===== config.mk =====
export PLATFORM = ihp-sg13g2
export DESIGN_NAME = ped_display_driver
export DESIGN_NICKNAME = d
export VERILOG_FILES = /design/src/rtl/ped_display_pkg.sv /design/src/rtl/ped_scan_timer.sv /design/src/rtl/ped_display_driver.sv
export SDC_FILE = /design/constraint.sdc
export NUM_CORES = 1
export LEC_CHECK = 0
export ABC_AREA = 1
export BUFFER_PORTS_ARGS = -buffer_cell sg13g2_buf_2
export CAP_MARGIN = 20
export CORE_UTILIZATION = 58
export CTS_CLUSTER_SIZE = 8
export DETAILED_ROUTE_END_ITERATION = 8
export PLACE_DENSITY = 0.81
export REMOVE_ABC_BUFFERS = 1
export SETUP_SLACK_MARGIN = 0.5
export SYNTH_ARGS = -nofsm -noshare
export SYNTH_HDL_FRONTEND = slang
export SYNTH_SLANG_ARGS = --single-unit

===== constraint.sdc =====
create_clock -name clk -period 1.6 [get_ports clk]
set_input_delay 0.32 -clock clk [delete_from_list [all_inputs] [get_ports clk]]
set_output_delay 0.32 -clock clk [all_outputs]
set_load 0.05 [all_outputs]

===== src/rtl/ped_display_pkg.sv =====
// Shared glyphs, bitmaps and helpers for the pedestrian display driver.
package ped_display_pkg;

    // Seven-segment glyphs, bit order {g,f,e,d,c,b,a}, active-high.
    localparam logic [6:0] SEG_0     = 7'b0111111;
    localparam logic [6:0] SEG_1     = 7'b0000110;
    localparam logic [6:0] SEG_2     = 7'b1011011;
    localparam logic [6:0] SEG_3     = 7'b1001111;
    localparam logic [6:0] SEG_4     = 7'b1100110;
    localparam logic [6:0] SEG_5     = 7'b1101101;
    localparam logic [6:0] SEG_6     = 7'b1111101;
    localparam logic [6:0] SEG_7     = 7'b0000111;
    localparam logic [6:0] SEG_8     = 7'b1111111;
    localparam logic [6:0] SEG_9     = 7'b1101111;
    localparam logic [6:0] SEG_DASH  = 7'b1000000;
    localparam logic [6:0] SEG_BLANK = 7'b0000000;

    // 8x8 bitmaps, element [n] is matrix row n (row 7 listed first).
    localparam logic [7:0][7:0] STAND = {8'h24, 8'h24, 8'h24, 8'h18,
                                         8'h5A, 8'h3C, 8'h18, 8'h18};
    localparam logic [7:0][7:0] WALK0 = {8'h81, 8'h42, 8'h24, 8'h18,
                                         8'h5A, 8'h3C, 8'h18, 8'h18};
    localparam logic [7:0][7:0] WALK1 = {8'h08, 8'h48, 8'h28, 8'h18,
                                         8'h3A, 8'h1C, 8'h18, 8'h18};

    function automatic logic [6:0] seg_decode(input logic [3:0] digit);
        case (digit)
            4'd0:    return SEG_0;
            4'd1:    return SEG_1;
            4'd2:    return SEG_2;
            4'd3:    return SEG_3;
            4'd4:    return SEG_4;
            4'd5:    return SEG_5;
            4'd6:    return SEG_6;
            4'd7:    return SEG_7;
            4'd8:    return SEG_8;
            4'd9:    return SEG_9;
            default: return SEG_DASH;
        endcase
    endfunction

    function automatic logic hurry(input logic [3:0] second);
        return (second >= 4'd1) && (second <= 4'd3);
    endfunction

endpackage


===== src/rtl/ped_scan_timer.sv =====
// Row/digit scan timebase: divides clk by SCAN_DIV and steps row_idx 0..7,
// strobing frame_wrap_o on the cycle row_idx wraps 7->0.
module ped_scan_timer #(
    parameter int SCAN_DIV = 500
) (
    input  logic       clk,
    input  logic       rst_n,
    output logic [2:0] row_idx_o,
    output logic       frame_wrap_o
);
    localparam int SCAN_W = (SCAN_DIV > 2) ? $clog2(SCAN_DIV) : 1;

    logic [SCAN_W-1:0] scan_cnt_q;
    logic [2:0]        row_idx_q;
    logic              scan_wrap;

    assign scan_wrap    = (scan_cnt_q == SCAN_W'(SCAN_DIV - 1));
    assign frame_wrap_o = scan_wrap && (row_idx_q == 3'd7);
    assign row_idx_o    = row_idx_q;

    // NOTE: sequential state uses non-blocking assignments so every register
    // samples pre-edge values, independent of statement order.
    always_ff @(posedge clk) begin
        if (!rst_n) begin
            scan_cnt_q <= '0;
            row_idx_q  <= '0;
        end else if (scan_wrap) begin
            scan_cnt_q <= '0;
            row_idx_q  <= row_idx_q + 3'd1;
        end else begin
            scan_cnt_q <= scan_cnt_q + SCAN_W'(1);
        end
    end

endmodule


===== src/rtl/ped_display_driver.sv =====
// Pedestrian display driver: scanned 8x8 bicolour matrix plus 2-digit countdown.
// Optional macro PED_DISPLAY_BLINK_EN blinks the digits in hurry mode.
module ped_display_driver #(
    parameter int SCAN_DIV  = 500,
    parameter int FRAME_DIV = 250000
) (
    input  logic       clk,
    input  logic       rst_n,
    input  logic [3:0] second,
    input  logic       pattern,
    input  logic       pause,
    output logic [7:0] row,
    output logic [7:0] col_r,
    output logic [7:0] col_g,
    output logic [6:0] seg,
    output logic [1:0] dig_sel
);
    import ped_display_pkg::*;

    localparam int FRM_W = $clog2(FRAME_DIV);
    localparam logic [FRM_W-1:0] LAST_NORMAL = FRM_W'(FRAME_DIV - 1);
    localparam logic [FRM_W-1:0] LAST_HURRY  = FRM_W'(FRAME_DIV / 2 - 1);

    logic [2:0]       row_idx;
    logic             frame_wrap;

    logic [3:0]       second_q, second_d;
    logic             pattern_q, pattern_d;
    logic [FRM_W-1:0] frm_cnt_q, frm_cnt_d;
    logic             frame_q, frame_d;
    logic [FRM_W-1:0] frm_last;
    logic             tens_slot;

    logic [7:0]       row_q, row_d;
    logic [7:0]       col_r_q, col_r_d;
    logic [7:0]       col_g_q, col_g_d;
    logic [6:0]       seg_q, seg_d;
    logic [1:0]       dig_sel_q, dig_sel_d;

    ped_scan_timer #(.SCAN_DIV(SCAN_DIV)) u_scan (
        .clk         (clk),
        .rst_n       (rst_n),
        .row_idx_o   (row_idx),
        .frame_wrap_o(frame_wrap)
    );

    assign tens_slot = row_idx[0];
    assign frm_last  = hurry(second_q) ? LAST_HURRY : LAST_NORMAL;

    // NOTE: every signal driven here gets a default first, so no path can
    // leave it unassigned and infer a latch.
    always_comb begin
        second_d  = second_q;
        pattern_d = pattern_q;
        frm_cnt_d = frm_cnt_q;
        frame_d   = frame_q;
        if (frame_wrap) begin
            second_d  = second;
            pattern_d = pattern;
        end

        // '>=' lets a count left above the shorter hurry period wrap at once.
        if (!pattern_q) begin
            frm_cnt_d = '0;
            frame_d   = 1'b0;
        end else if (!pause) begin
            if (frm_cnt_q >= frm_last) begin
                frm_cnt_d = '0;
                frame_d   = ~frame_q;
            end else begin
                frm_cnt_d = frm_cnt_q + FRM_W'(1);
            end
        end

        row_d   = 8'd1 << row_idx;
        col_r_d = pattern_q ? 8'h00 : STAND[row_idx];
        col_g_d = !pattern_q ? 8'h00 : (frame_q ? WALK1[row_idx] : WALK0[row_idx]);

        dig_sel_d = tens_slot ? 2'b10 : 2'b01;
        if (second_q == 4'd0) begin
            seg_d = SEG_BLANK;
        end else if (second_q > 4'd10) begin
            seg_d = SEG_DASH;
        end else if (tens_slot) begin
            seg_d = (second_q == 4'd10) ? SEG_1 : SEG_BLANK;
        end else begin
            seg_d = (second_q == 4'd10) ? SEG_0 : seg_decode(second_q);
        end
`ifdef PED_DISPLAY_BLINK_EN
        if (pattern_q && hurry(second_q) && frame_q) begin
            seg_d = SEG_BLANK;
        end
`endif
    end

    always_ff @(posedge clk) begin
        if (!rst_n) begin
            second_q  <= '0;
            pattern_q <= 1'b0;
            frm_cnt_q <= '0;
            frame_q   <= 1'b0;
            row_q     <= '0;
            col_r_q   <= '0;
            col_g_q   <= '0;
            seg_q     <= '0;
            dig_sel_q <= '0;
        end else begin
            second_q  <= second_d;
            pattern_q <= pattern_d;
            frm_cnt_q <= frm_cnt_d;
            frame_q   <= frame_d;
            row_q     <= row_d;
            col_r_q   <= col_r_d;
            col_g_q   <= col_g_d;
            seg_q     <= seg_d;
            dig_sel_q <= dig_sel_d;
        end
    end

    assign row     = row_q;
    assign col_r   = col_r_q;
    assign col_g   = col_g_q;
    assign seg     = seg_q;
    assign dig_sel = dig_sel_q;

endmodule


==> run_results.csv <==
group,metric,value,unit
detailed_routing,viasPerCell,5.09,
yosys,synth_area_leaders,"dfrbpq_1 59%, nand2_1 5.6%, nor2_1 4.9%, inv_1 4.3%, a21oi_1 3.4%",
placed_design,dpl-instance-area,7310,µm²
cts,cts_tree,"built",
sta,max-slew-margin-rel,91.1,%
pwr,switchingPower,540,µW
worst_setup_path,cp_top_family,"simple AND/OR/NAND/NOR gates",
detailed_routing,drtAntennaViolNets,0,
yosys,synth_seq_cells,78,
pwr,p_clk_share,31.4,%
worst_setup_path,timing.critical_path.cells,"nand2_2, nor2_2, and2_1, nand2_2, nor2b_2, nand2_2, o21ai_1, nand3_1, nand2_1, nor2b_1, nor2_1",
sta,fmax,759,MHz
yosys,yosysWarnings,1,
sta,hold_violations,0,
detailed_routing,drc,0,
pwr,seq_power_share,66.7,%
yosys,synthesis.area,6460,µm²
floorplan,core_area,10700,µm²
detailed_routing,wl_per_cell,18.9,µm
run_status,violations,"fanout limit",
finish,syn2layout_area_growth,30.7,%
worst_setup_path,critPathLaunchType,"flip-flop",
pwr,swShare,13.7,%
pwr,internal_power,3390,µW
sta,period_share,82.3,%
placed_design,dp_slack,0.179,ns
pwr,p_leak,0.204,µW
worst_setup_path,required,1.81,ns
sta,rsz0062_at_grt,"true",
cts,clock_sinks,78,
pwr,power_density,466,nW/µm²
pwr,p_total,3930,µW
cts,numCtsBuffers,17,
flow_run,drv_cap,0,
floorplan,io_pins,41,
cts,insertion_delay,0.33,ns
sta,finalSetupViolations,0,
detailed_routing,metal2_length,6200,µm
detailed_routing,drt-initial-drc-count,274,
yosys,synth_cell_type_count,28,
yosys,synth_top_area_share,59.2,%
cts,hold_buffers,0,
placed_design,port_buffers,38,
global_route,grt_max_degree,17,
floorplan,die_y,141,µm
sta,fin_crit,1.32,ns
finish,final_cell_mix,"78 x tiehi, 64 x dfrbpq_1, 62 x buf_1",
finish,fin_nets,592,
floorplan,fp.dieW,141,µm
detailed_routing,dr_wl_metal4,642,µm
cts,h-tree-depth,4,
global_route,grt_pass1_wl,17200,µm
worst_setup_path,critical_path_class,"reg -> reg",
finish,layout-drive-gt1-share,28.6,%
yosys,synth_area_leader_cell,"dfrbpq_1",
finish,antennaDiodeCount,0,
placed_design,gp_congestion,0.476,
detailed_routing,dr_total_vias,2972,
detailed_routing,firstDrtPassIters,4,
worst_setup_path,max_stage_delay,0.20,ns
global_route,grt_antenna_before_repair,0,
worst_setup_path,end_kind,"flip-flop",
worst_setup_path,critPathBufInv,0,
floorplan,fp.dieArea,19700,µm²
yosys,avgSynthCellArea,16.6,µm²
detailed_routing,metal3_wirelength,4220,µm
sta,setup_slack,0.283,ns
floorplan,rows,27,
floorplan,tap_cells,0,
finish,final_common_cell,"tiehi",
sta,setup_tns,0,ns
yosys,seq_area_frac_synth,59.2,%
global_route,grt_pass1_vias,2831,
pwr,pwr-share-comb,1.9,%
yosys,syn_inst,390,
worst_setup_path,worstPathArrival,1.53,ns
cts,clk_pin_slew,0.03,ns
detailed_routing,wl,11100,µm
global_route,track_usage,7.79,%
run_status,status,"finished with violations",
worst_setup_path,cp_common_cell,"nand2_2",
sta,final.setup_skew,0.00334,ns
worst_setup_path,crit_slowest_cell,"dfrbpq_2",
worst_setup_path,cp_max_fo,7,
worst_hold_path,hold_class,"in -> reg",
pwr,ir_drop,8180,µV
cts,max-clock-path-buffers,2,
sta,final_max_slew_viol_count,0,
cts,cts_root_buf,"buf_4",
placed_design,place_hpwl,7380,µm
sta,worstMarginPinSlew,0.223,ns
sta,fanout_violations,1,
finish,finalInstanceArea,8440,µm²
global_route,grt_overflow,0,
floorplan,start_util,60.2,%
## cell type report
class | count | area [µm²]
tie cells | 80 | 581
clock inverters | 2 | 10.9
flip-flops and latches | 78 | 3850
repair buffers | 106 | 907
inverters | 57 | 339
fillers | 401 | 2290
multi-input cells | 244 | 2360
clock buffers | 17 | 392
## worst reg2reg max path, delay by kind of cell, from the launching register on
kind / cells / stage delay (ns)
simple gates: 10 / 0.91
compound gates: 1 / 0.10
flops: 1 / 0.20
## timing repair
action / CTS / global route
setup buffers: 44 / 18
endpoints found under the setup margin: 42 / 43
endpoints found under the hold margin: 0 / 0
pin swaps: 28 / 20
resized for setup: 48 / 25
## per-layer routing
| metal | vias to the layer above | part of all wire [%] | global-route usage (%) |
|---|---|---|---|
| Metal5 | - | 0 | 0 |
| Metal3 | 117 | 38 | 11.2 |
| Metal1 | 1595 | - | - |
| Metal4 | 0 | 5.8 | 0.283 |
| Metal2 | 1260 | 56 | 20.9 |
## path summary, 6_finish.rpt
path / depth (start not counted) / slack (ns) / from / end
min reg2reg: 2 / 0.27 / flip-flop / col_g[4]
max reg2reg: 11 / 0.28 / u_scan.scan_cnt_q[6] / flip-flop
max: 11 / 0.28 / u_scan.scan_cnt_q[6] / flip-flop
min: 3 / 0.19 / pattern / pattern_q
## power by group through the flow
| stage | Clock (µW) | Sequential [µW] | Combinational, µW |
|---|---|---|---|
| finish | 1230 | 2620 | 73.2 |
| CTS | 1260 | 2620 | 67.6 |
| detailed placement | 0 | 2650 | 63.7 |
| global route | 1340 | 2620 | 81.9 |
| global placement | 0 | 2650 | 63.0 |
| floorplan | 0 | 2650 | 35.6 |
## stage by stage
| step | utilization [%] | hold WS, ns | instances |
|---|---|---|---|
| final | 78.7 | 0.188 | 584 |
| after floorplan | - | 0.246 | 459 |
| after global routing | 78.7 | 0.166 | 584 |
| after CTS | 76.7 | 0.136 | 566 |
| after detailed placement | 68.2 | 0.265 | 503 |
| after global placement | 68.2 | 0.260 | 503 |
## logic make-up (layout without fill, tap and decap cells)
family	after synthesis	in the layout	share of synthesized area, %
DFF	78	78	59.2
and+or+nand+nor	191	191	25.8
other	2	80	0.225
AOI/OAI and AO/OA	45	45	6.52
buffers and inverters	66	182	6.49
xor gates and xnor gates	8	8	1.80
## cells in the mapped netlist
cell type	n
nor2b_1	11
a21oi_1	24
nor3_1	14
nand3_1	22
inv_2	6
nor4_2	1
buf_8	2
nor4_1	1
nand2_2	13
nor2_1	44
and2_1	4
nor2_2	17
nor3_2	1
nand2b_1	6
buf_1	7
dfrbpq_1	78
tiehi	1
tielo	1
nor2b_2	3
xnor2_1	4
nand2_1	50
a22oi_1	3
xor2_1	4
inv_1	51
o21ai_1	16
a21o_1	2
and3_1	2
nand3b_1	2
Note: power is estimated with default switching activity, not from simulation.
